[src/rtl/mem_port_arbiter.sv]
// Shares one Ram port between instruction fetch and load/store data, one access at a time.
// Define MEM_PORT_ARBITER_DATA_PRIO_EN to make data win every tie instead of round-robin.
module mem_port_arbiter #(
  parameter int ADDR_W      = 32,
  parameter int DATA_W      = 32,
  parameter int MEM_LATENCY = 1
) (
  input  logic              clk,
  input  logic              rst_n,
  input  logic              if_req,
  input  logic [ADDR_W-1:0] if_addr,
  output logic              if_gnt,
  output logic              if_rvalid,
  output logic [DATA_W-1:0] if_rdata,
  input  logic              d_req,
  input  logic              d_we,
  input  logic [ADDR_W-1:0] d_addr,
  input  logic [DATA_W-1:0] d_wdata,
  output logic              d_gnt,
  output logic              d_rvalid,
  output logic [DATA_W-1:0] d_rdata,
  output logic [ADDR_W-1:0] mem_addr,
  output logic              mem_we,
  output logic [DATA_W-1:0] mem_wdata,
  input  logic [DATA_W-1:0] mem_rdata,
  output logic              busy,
  output logic              last_owner
);

  typedef enum logic [1:0] {
    IDLE   = 2'd0,
    ACCESS = 2'd1,
    RESP   = 2'd2
  } state_t;

  localparam logic [2:0] CNT_LAST = 3'(MEM_LATENCY - 1);

  state_t            state_q;
  logic              owner_q;
  logic              we_q;
  logic [2:0]        cnt_q;
  logic              if_gnt_q;
  logic              d_gnt_q;
  logic              if_rvalid_q;
  logic              d_rvalid_q;
  logic [DATA_W-1:0] if_rdata_q;
  logic [DATA_W-1:0] d_rdata_q;
  logic [ADDR_W-1:0] mem_addr_q;
  logic              mem_we_q;
  logic [DATA_W-1:0] mem_wdata_q;
  logic              busy_q;
  logic              last_owner_q;

  logic              any_req_s;
  logic              sel_data_s;
  logic              tie_data_s;

`ifdef MEM_PORT_ARBITER_DATA_PRIO_EN
  assign tie_data_s = 1'b1;
`else
  assign tie_data_s = ~last_owner_q;
`endif

  // Winner selection for the next grant; the owner of the last grant loses a tie.
  always_comb begin
    any_req_s  = if_req | d_req;
    sel_data_s = 1'b0;
    if (if_req && d_req) begin
      sel_data_s = tie_data_s;
    end else begin
      sel_data_s = d_req;
    end
  end

  // Access sequencer; the mem bus registers double as the latched request.
  always_ff @(posedge clk or negedge rst_n) begin
    if (!rst_n) begin
      state_q      <= IDLE;
      owner_q      <= 1'b0;
      we_q         <= 1'b0;
      cnt_q        <= 3'd0;
      if_gnt_q     <= 1'b0;
      d_gnt_q      <= 1'b0;
      if_rvalid_q  <= 1'b0;
      d_rvalid_q   <= 1'b0;
      if_rdata_q   <= '0;
      d_rdata_q    <= '0;
      mem_addr_q   <= '0;
      mem_we_q     <= 1'b0;
      mem_wdata_q  <= '0;
      busy_q       <= 1'b0;
      last_owner_q <= 1'b1;
    end else begin
      case (state_q)
        IDLE, RESP: begin
          if_rvalid_q <= 1'b0;
          d_rvalid_q  <= 1'b0;
          if (any_req_s) begin
            state_q      <= ACCESS;
            owner_q      <= sel_data_s;
            last_owner_q <= sel_data_s;
            we_q         <= sel_data_s & d_we;
            cnt_q        <= 3'd0;
            if_gnt_q     <= ~sel_data_s;
            d_gnt_q      <= sel_data_s;
            mem_addr_q   <= sel_data_s ? d_addr : if_addr;
            mem_we_q     <= sel_data_s & d_we;
            mem_wdata_q  <= sel_data_s ? d_wdata : '0;
            busy_q       <= 1'b1;
          end else begin
            state_q <= IDLE;
          end
        end
        ACCESS: begin
          if_gnt_q <= 1'b0;
          d_gnt_q  <= 1'b0;
          mem_we_q <= 1'b0;
          if (cnt_q == CNT_LAST) begin
            if (!we_q) begin
              if (owner_q) begin
                d_rdata_q <= mem_rdata;
              end else begin
                if_rdata_q <= mem_rdata;
              end
            end
            if_rvalid_q <= ~owner_q;
            d_rvalid_q  <= owner_q;
            state_q     <= RESP;
            busy_q      <= 1'b0;
            mem_addr_q  <= '0;
            mem_wdata_q <= '0;
          end else begin
            cnt_q <= cnt_q + 3'd1;
          end
        end
        default: begin
          state_q <= IDLE;
        end
      endcase
    end
  end

  assign if_gnt     = if_gnt_q;
  assign if_rvalid  = if_rvalid_q;
  assign if_rdata   = if_rdata_q;
  assign d_gnt      = d_gnt_q;
  assign d_rvalid   = d_rvalid_q;
  assign d_rdata    = d_rdata_q;
  assign mem_addr   = mem_addr_q;
  assign mem_we     = mem_we_q;
  assign mem_wdata  = mem_wdata_q;
  assign busy       = busy_q;
  assign last_owner = last_owner_q;

endmodule

[config.mk]
export PLATFORM = ihp-sg13g2
export DESIGN_NAME = mem_port_arbiter
export DESIGN_NICKNAME = d
export VERILOG_FILES = /design/src/rtl/mem_port_arbiter.sv
export SDC_FILE = /design/constraint.sdc
export NUM_CORES = 1
export LEC_CHECK = 0
export BUFFER_PORTS_ARGS = -buffer_cell sg13g2_buf_2
export CORE_ASPECT_RATIO = 1.5
export CORE_UTILIZATION = 45
export CTS_CLUSTER_DIAMETER = 150
export DETAILED_ROUTE_END_ITERATION = 8
export GPL_ROUTABILITY_DRIVEN = 0
export PLACE_DENSITY = 0.79
export SLEW_MARGIN = 15
export SYNTH_ARGS = -nofsm -noshare
export SYNTH_HDL_FRONTEND = slang
export SYNTH_SLANG_ARGS = --single-unit
[constraint.sdc]
create_clock -name clk -period 1 [get_ports clk]
set_input_delay 0.05 -clock clk [delete_from_list [all_inputs] [get_ports clk]]
set_output_delay 0.05 -clock clk [all_outputs]
set_load 0.1 [all_outputs]
==> run metrics, run 1 <==
status finished with violations; failing checks max-fanout violations, negative setup slack; Peak Freq about 830 MHz; routed wl Metal3 between 15 and 20 mm; pwr dens 1500 nW/µm²; Switch Pwr approximately 12000 µW; Die ar. between 30000 and 40000 µm²; IO Count 268; Rel. slew slack 0.887; CTS Buf Count 49; Sw Share 0.385; WL Metal2 approximately 22 mm; post-synth cell types 25; drt pass-1 iters 5; core area approximately 25000 µm²; number of port buffers 267; Initial Util 0.457; synthesized area per cell 21.7 µm²; Hold Path Depth 4; CP Capture Type flip-flop; Die Y-Extent about 230 µm; vias in the first global route 6943; nets@finish between 1000 and 1500; Setup crit start kind flip-flop; sequential element share of the synthesized area 0.606; fin worst setup slack -206 ps; CP Data Arrival Time around 1500 ps; Filler cells about 720; Max Cap Viol 0; final setup violation count roughly 130; wire per inst between 40 and 50 µm; largest net degree at the start of global routing 17; Synth top area share 0.606; Pint ~19000 µW; post-layout util 0.807; Synth Instances approximately 530; vias roughly 7300; Yosys warnings 1; Crit path depth 8; Worst Max-Slew Pin Slew 282 ps; CP cell instances nor3_2 > buf_1 > and2_1 > nand3_1 > buf_4 > buf_16 > buf_1 > mux2_1; # diodes 0; FP Rows 51; Worst-Skew Late Latency roughly 370 ps; delay-heaviest family, CP buffers and inverters; Clock Path Buffers 3; Detail Route Metal4 WL 5.42 mm; period utilization 1.21; Synth Cell Area between 10000 and 15000 µm²; max-fanout violation count 1; leading post-synthesis cells by cell area dfrbpq_1, mux2_1, nand2_1; DP Area 14800 µm²; Overflow after GRT 0; class of the worst hold path input port to flip-flop; first-pass GRT wire length ~57 mm; commonest non-fill, non-tap cell in the layout buf_2; most frequent cells in the layout buf_2, dfrbpq_1, dlygate4sd3_1, mux2_1, nand2_1; initial antenna violation count 0; Comb pwr share 0.407; Total Routing Usage GR 0.134; Post-DRT Antenna Nets 0; worst path required time about 1200 ps; register share of total power 0.363; htree depth 5; maximum vdd ir drop 51000 µV; syn_nets 661; R2R cell count 8; via/cell ratio between 6 and 7; Clk pin slew, worst setup/hold paths 30 ps; Synth area leader dfrbpq_1; Clock Sinks ~140; RSZ-0062 raised after global routing yes; ys flop type dfrbpq_1; type of the worst setup path flip-flop to flip-flop; share of cells above drive strength 1 0.413; post-DP HPWL roughly 23 mm; Tap Cells 0; #FFs+latches synth 142; Buf+Inv Stages, Crit Path 4; Crit path top cell by count buf_1; CP max FO 6; CTS tree built; clock network fraction of total power 0.231; CP max-delay cell dfrbpq_1; P_leak just under 0.6 µW; min Tclk post-route roughly 1200 ps; DRC viols 0; Slew Limit Fails 0; critical path's largest stage delay ~190 ps; P&R area growth vs syn 76.4%; Hold Fails Final Rpt 0; root buffer cell buf_8; max layer used Metal5; post-layout instance area 20200 µm²; Post-Route Skew approximately 11 ps; DRT iter0 DRCs roughly 810; Post-Route WL around 46 mm; Die X roughly 170 µm
[through the flow]
stage	std cells	hold slack, ps	setup TNS [ps]	setup WS, ps	total power, µW
2_1_floorplan	528	147	-4060	-67.7	19000
3_3_place_gp	873	222	-1160	-36.0	21400
3_5_place_dp	877	225	-6150	-251	21500
4_1_cts	1078	2.95	-2260	-65.6	29100
5_1_grt	1101	38.1	-22490	-250	31100
6_report	1101	35.6	-16800	-206	30400
[cells in the mapped netlist, types with 5 or more instances]
cell and instances:
o21ai_1 71, mux2_1 97, buf_16 6, nand4_1 32, buf_2 20, dfrbpq_1 142
inv_1 6, nand3_1 6, a21oi_1 5, buf_1 13, nand2_1 103
[flip-flops by register name, indices dropped and copies added (netlist names)]
name	flops
d_gnt	1
mem_wdata	32
state_q	2
mem_we	1
if_rdata	32
we_q	1
d_rdata	32
if_gnt	1
cnt_q	3
last_owner	1
owner_q	1
if_rvalid	1
d_rvalid	1
mem_addr	32
busy	1
[routing by layer]
metal / vias up / global-route usage
Metal1: 3103 / -
Metal2: 3541 / 0.338
Metal3: 604 / 0.198
Metal4: 24 / 0.0139
Metal5: - / 0.000191
[path summary, 6_finish.rpt]
check,start,end,slack [ps]
min reg2reg,we_q$_DFFE_PN0P_,we_q$_DFFE_PN0P_,290
max,cnt_q[1]$_DFFE_PN0P_,if_rdata[4]$_DFFE_PN0P_,-210
max reg2reg,cnt_q[1]$_DFFE_PN0P_,if_rdata[4]$_DFFE_PN0P_,-210
min in group asynchronous,rst_n,mem_addr[5]$_DFFE_PN0P_,340
max in group asynchronous,rst_n,mem_addr[0]$_DFFE_PN0P_,60
min,d_addr[21],mem_addr[21]$_DFFE_PN0P_,40
[logic make-up (layout without fill, tap and decap cells)]
group           count (synthesis)  after routing  share of synthesized area
flops                         142            142                      0.606
buf+inv                        51            624                     0.0606
mux                            97             97                      0.153
xor+xnor                        2              2                    0.00253
compound gates                 80             80                     0.0640
simple gates                  156            156                      0.113
[final cells by class]
| class | count | area (µm²) | share of cell area |
|---|---|---|---|
| Timing Repair Buffer | 555 | 7710 | 0.381 |
| Sequential cell | 142 | 6960 | 0.344 |
| Multi-Input combinational cell | 335 | 3940 | 0.195 |
| Clock buffer | 49 | 1500 | 0.0743 |
| Clock inverter | 14 | 76.2 | 0.00377 |
| Inverter | 6 | 32.7 | 0.00161 |
[worst reg2reg max path, stage delays in order, from the launching register on]
cell and delay (ps):
dfrbpq_1 190, nor3_2 120, buf_1 100, and2_1 100, nand3_1 110, buf_4 130, buf_16 90, buf_1 90
mux2_1 150
[power groups by stage]
stage	clock network (µW)	registers, µW	logic [µW]
floorplan	0	17100	1870
global placement	0	10900	10500
detailed placement	0	10900	10600
CTS	6880	10900	11300
global route	7270	11200	12600
finish	7020	11000	12400
[what timing repair did]
action,4_1_cts,5_1_grt
gates resized for setup,67,110
setup buffers,16,28
hold endpoints to repair,132,1
hold buffers,125,1
endpoints found under the setup margin,119,128
pin swaps,39,37
No activity file was read; power rests on OpenSTA's default activity.
==> inputs of run 2 (changes only) <==
GPL_TIMING_DRIVEN = 0   (was not set)
SLEW_MARGIN = not set   (was 15)
==> run 2 against run 1 <==
The run still ends with max-fanout violations, negative setup slack unresolved; register-to-register slack worse by 80 ps; clock power is 1% higher; clock skew is 1.1 ps higher; critical endpoint is now mem_wdata[19]$_DFFE_PN0P_; largest cell class unchanged.
==> run metrics, run 2 (synthesized netlist as in run 1, its figures left out) <==
status finished with violations; failing checks max-fanout violations, negative setup slack; Sw Share 0.387 (+0.00180); nets@finish 1235 (+1.1%); vias 7678 (+5.6%); DRC viols 0 (unchanged); Initial Util 0.457 (unchanged); Die Y-Extent 231 µm (unchanged); Clock Sinks 142 (unchanged); commonest non-fill, non-tap cell in the layout buf_2; CTS Buf Count 49 (unchanged); Post-Route WL 50.4 mm (+9.6%); fin worst setup slack -288 ps (-82.1 ps); CP Capture Type flip-flop; Tap Cells 0 (unchanged); pwr dens 1490 nW/µm² (-1.2%); register share of total power 0.356 (-0.007); dpl ws -570 ps (-320 ps); post-DP HPWL 23.5 mm (+3.4%); class of the worst hold path input port to flip-flop; Hold Fails Final Rpt 0 (unchanged); Die ar. 38100 µm² (unchanged); Peak Freq 777 MHz (-6.4%); Post-Route Skew 12.3 ps (+1.05 ps); Worst Max-Slew Pin Slew 308 ps (+25.7 ps); FP Rows 51 (unchanged); Final Power 31100 µW (+2.1%); via/cell ratio 6.89 (+4.4%); Hold Path Depth 4 (unchanged); R2R cell count 9 (+1); CP max FO 8 (+2); IO Count 268 (unchanged); Total Routing Usage GR 0.147 (+0.0130); CTS tree built; period utilization 1.29 (+0.0821); drt pass-1 iters 4 (-1); Post-DRT Antenna Nets 0 (unchanged); DRT iter0 DRCs 902 (+12%); maximum vdd ir drop 15500 µV (-70%); root buffer cell buf_8; largest net degree at the start of global routing 17 (unchanged); min Tclk post-route 1290 ps (+82.1 ps); Switch Pwr 12000 µW (+2.5%); wire per inst 45.2 µm (+8.3%); Clk pin slew, worst setup/hold paths 30 ps (about the same); final setup violation count 133 (+3.9%); Comb pwr share 0.416 (+0.009); number of port buffers 266 (-0.37%); share of cells above drive strength 1 0.430 (+0.0167); Pint 19000 µW (+1.8%); Filler cells 640 (-11%); most frequent cells in the layout buf_2, dfrbpq_1, dlygate4sd3_1, mux2_1, buf_8; htree depth 5 (unchanged); worst hold margin 3.84 ps (-31.8 ps); Setup crit start kind flip-flop; type of the worst setup path flip-flop to flip-flop; Worst-Skew Late Latency 370 ps (about the same); Slew Limit Fails 0 (unchanged); first-pass GRT wire length 61.0 mm (+7.5%); clock network fraction of total power 0.229 (-0.002); # diodes 0 (unchanged); Clock Path Buffers 3 (unchanged); CP Data Arrival Time 1510 ps (+60 ps); RSZ-0062 raised after global routing yes; Max Cap Viol 0 (unchanged); Overflow after GRT 0 (unchanged); worst path required time 1220 ps (-20 ps); initial antenna violation count 0 (unchanged); Die X 165 µm (unchanged); vias in the first global route 7167 (+3.2%); max-fanout violation count 1 (unchanged); P_leak 0.575 µW (-2.1%); core area 25100 µm² (unchanged); Rel. slew slack 0.877 (-0.0103); P&R area growth vs syn 82.2%; post-layout util 0.834 (+0.0267)
==> run 2: path summary, 6_finish.rpt <==
check                                     start                         to  slack [ps]
max                        cnt_q[2]$_DFFE_PN0P_  mem_wdata[19]$_DFFE_PN0P_        -290
min                                   d_addr[5]    mem_addr[5]$_DFFE_PN0P_           4
max reg2reg                cnt_q[2]$_DFFE_PN0P_  mem_wdata[19]$_DFFE_PN0P_        -290
min reg2reg                    we_q$_DFFE_PN0P_           we_q$_DFFE_PN0P_         290
max in group asynchronous                 rst_n       cnt_q[2]$_DFFE_PN0P_         100
min in group asynchronous                 rst_n        owner_q$_DFFE_PN0P_          60
==> run 2: power by group through the flow <==
stage | clock [µW] | sequential, µW | combinational [µW]
2_1_floorplan | 0 | 17100 | 1870
3_3_place_gp | 0 | 10900 | 10300
3_5_place_dp | 0 | 10900 | 10500
4_1_cts | 6890 | 10900 | 11900
5_1_grt | 7340 | 11200 | 13200
6_report | 7110 | 11000 | 12900
==> run 2: per-stage QoR <==
| stage | cell area (µm²) | setup TNS [ps] | std cells |
|---|---|---|---|
| 6_report | 20900 | -22930 | 1114 |
| 5_1_grt | 20900 | -28620 | 1114 |
| 4_1_cts | 20000 | -15830 | 1082 |
| 3_5_place_dp | 14300 | -55060 | 856 |
| 3_3_place_gp | 13900 | -157760 | 794 |
| 2_1_floorplan | 11500 | -4060 | 528 |
==> run 2: routing by layer <==
layer   routed length, µm  vias up  track usage
Metal5                329        -            0
Metal2              22200     3733        0.359
Metal3              21000      775        0.219
Metal1                  -     3126            -
Metal4               6890       44       0.0247
==> run 2: worst max-delay path, cell delays in order (launching register included) <==
cell,delay [ps]
dfrbpq_2,210
nor3_2,150
a22oi_1,130
buf_8,130
buf_16,80
buf_16,80
buf_16,80
buf_16,70
buf_1,80
o21ai_1,120
==> run 2: repair_timing <==
item / 4_1_cts / 5_1_grt
setup buffers: 42 / 51
hold buffers: 127 / 0
resized for setup: 190 / 118
hold endpoints to repair: 130 / 0
setup endpoints to repair: 135 / 137
pin swaps: 29 / 63
==> run 2: layout make-up <==
| class | count | area (µm²) | area share |
|---|---|---|---|
| Clock buffer | 49 | 1500 | 0.0720 |
| Sequential cell | 142 | 6970 | 0.333 |
| Timing Repair Buffer | 537 | 7410 | 0.355 |
| Multi-Input combinational cell | 335 | 4000 | 0.191 |
| Inverter | 6 | 47.2 | 0.00226 |
| Buffer | 31 | 896 | 0.0429 |
| Clock inverter | 14 | 76.2 | 0.00365 |
==> inputs of run 3 (changes only) <==
SETUP_SLACK_MARGIN = 0.02   (was not set)
==> run 3 against run 2 <==
The run still ends with max-fanout violations, negative setup slack unresolved; clock-buffer cell count unchanged; wire length is 7.7% lower; non-clock buffer count shrank 24; via count down 3.8%; final cell count decreased by 2.2%; critical path type unchanged; critical endpoint is now mem_wdata[29]$_DFFE_PN0P_.
==> run metrics, run 3 (synthesized netlist as in run 1, its figures left out) <==
status finished with violations; failing checks max-fanout violations, negative setup slack; min Tclk post-route 1290 ps (+6.92 ps); Setup crit start kind flip-flop; grt Metal3 use 0.216 (-0.00337); Setup TNS -28000 ps (-5080 ps); commonest non-fill, non-tap cell in the layout buf_2; final setup violation count 132 (-0.75%); CTS tree built; Post-Route Skew 13.0 ps (+0.795 ps); Metal2 usage 0.354 (-0.00525); critical path's largest stage delay 200 ps (about the same); Clock Sinks 142 (unchanged); Worst Max-Slew Pin Slew 283 ps (-24.7 ps); Clk pin slew, worst setup/hold paths 30 ps (about the same); number of port buffers 266 (unchanged); root buffer cell buf_8; Hold Fails Final Rpt 0 (unchanged); P_leak 0.594 µW (+3.4%); Crit path top cell by count buf_16; period utilization 1.29 (+0.00692); gr busiest metal Metal2; htree depth 5 (unchanged); DRC viols 0 (unchanged); CP Data Arrival Time 1500 ps (about the same); Die X 165 µm (unchanged); CP Capture Type flip-flop; via/cell ratio 6.78 (-1.7%); FF-to-FF setup slack -290 ps (about the same); Overflow after GRT 0 (unchanged); Rel. slew slack 0.887 (+0.00985); Worst-Skew Late Latency 380 ps (about the same); first-pass GRT wire length 60.2 mm (-1.4%); dpl ws -628 ps (-57.8 ps); FP Rows 51 (unchanged); nets@finish 1211 (-1.9%); Peak Freq 772 MHz (-0.53%); R2R cell count 8 (-1); R2R Path End mem_wdata[29]$_DFFE_PN0P_; max-fanout violation count 1 (unchanged); Hold Path Depth 4 (unchanged); post-layout util 0.805 (-0.0283); maximum vdd ir drop 15800 µV (+1.6%); Tap Cells 0 (unchanged); share of cells above drive strength 1 0.403 (-0.0272); Clock Path Buffers 3 (unchanged); initial antenna violation count 0 (unchanged); CP cell instances nor3_2 > a22oi_1 > buf_8 > buf_16 > buf_16 > buf_16 > buf_16 > o21ai_1; Die ar. 38100 µm² (unchanged); class of the worst hold path input port to flip-flop; RSZ-0062 raised after global routing yes; CP max FO 7 (-1); worst path required time 1200 ps (-20 ps); Worst Setup SP cnt_q[2]$_DFFE_PN0P_; Max Cap Viol 0 (unchanged); largest net degree at the start of global routing 17 (unchanged); post-DP HPWL 23.0 mm (-2.1%); vias in the first global route 7002 (-2.3%); drt pass-1 iters 7 (+3); CTS Buf Count 49 (unchanged); wire per inst 42.7 µm (-5.6%); CP max-delay cell dfrbpq_2; # diodes 0 (unchanged); DRT iter0 DRCs 739 (-18%); IO Count 268 (unchanged); Die Y-Extent 231 µm (unchanged); FF-to-FF Start cnt_q[2]$_DFFE_PN0P_; end point of the critical path mem_wdata[29]$_DFFE_PN0P_; vias 7385 (-3.8%); fin worst setup slack -295 ps (-6.92 ps); Post-DRT Antenna Nets 0 (unchanged); pwr dens 1510 nW/µm² (+1.9%); Slew Limit Fails 0 (unchanged); Post-Route WL 46.5 mm (-7.7%); Initial Util 0.457 (unchanged); Metal4 usage 0.0215 (-0.00320); core area 25100 µm² (unchanged); most frequent cells in the layout buf_2, dfrbpq_1, dlygate4sd3_1, mux2_1, nand2_1; P&R area growth vs syn 76.0%; Total Routing Usage GR 0.145 (-0.00285); type of the worst setup path flip-flop to flip-flop
==> run 3: cell types whose count changed in the layout (fill, tap and decap cells not counted), sizes merged <==
cell | before | now
dlygate4sd3 | 127 | 125
buf | 490 | 468
==> run 3: worst max-delay path, delay by kind of cell, from the launching register on <==
| kind | cells | cell delay (ps) |
|---|---|---|
| flops | 1 | 200 |
| buf+inv | 5 | 420 |
| compound gates | 2 | 340 |
| simple gates | 1 | 150 |
==> run 3: worst min path at each step <==
stage | startpoint | end | slack [ps]
after floorplan | rst_n | busy$_DFFE_PN0P_ | 150
after global placement | d_wdata[14] | mem_wdata[14]$_DFFE_PN0P_ | 220
after detailed placement | d_wdata[19] | mem_wdata[19]$_DFFE_PN0P_ | 220
after CTS | d_addr[7] | mem_addr[7]$_DFFE_PN0P_ | 0.2
after global routing | if_addr[20] | mem_addr[20]$_DFFE_PN0P_ | -3
final | if_addr[20] | mem_addr[20]$_DFFE_PN0P_ | 9
==> run 3: timing repair <==
item,CTS,global route
gates resized for setup,176,47
setup buffers,31,24
pin swaps,63,21
endpoints found under the hold margin,130,0
cloned,0,0
hold buffers,125,0
setup endpoints to repair,143,153
==> run 3: area by class of cell <==
cell class	count	area [µm²]
timing repair buffer	504	6670
inverter	6	38.1
clock inverter	14	76.2
fill	720	4880
clock buffer	49	1500
sequential	142	6970
multi-input combinational	335	3900
buffer	40	1050
==> run 3: metal layers <==
metal	vias up	share of wire	wire length [µm]
Metal1	3074	-	-
Metal2	3566	0.45	20900
Metal3	715	0.42	19500
Metal4	30	0.13	5890
Metal5	-	0.0045	210
==> run 3: metrics by stage <==
step                      total power [µW]  hold WS [ps]  instance area, µm²  cells
after floorplan                      19000           147               11500    528
after global placement               21100           220               13900    794
after detailed placement             21300           224               14300    857
after CTS                            29600         0.206               19700   1071
after global routing                 31200         -2.84               20200   1090
final                                30600          9.04               20200   1090
==> run 3: power by group <==
| group | total, µW | switching [µW] | internal [µW] |
|---|---|---|---|
| clock | 7150 | 2360 | 4790 |
| sequential | 11000 | 767 | 10200 |
| combinational | 12400 | 8670 | 3770 |
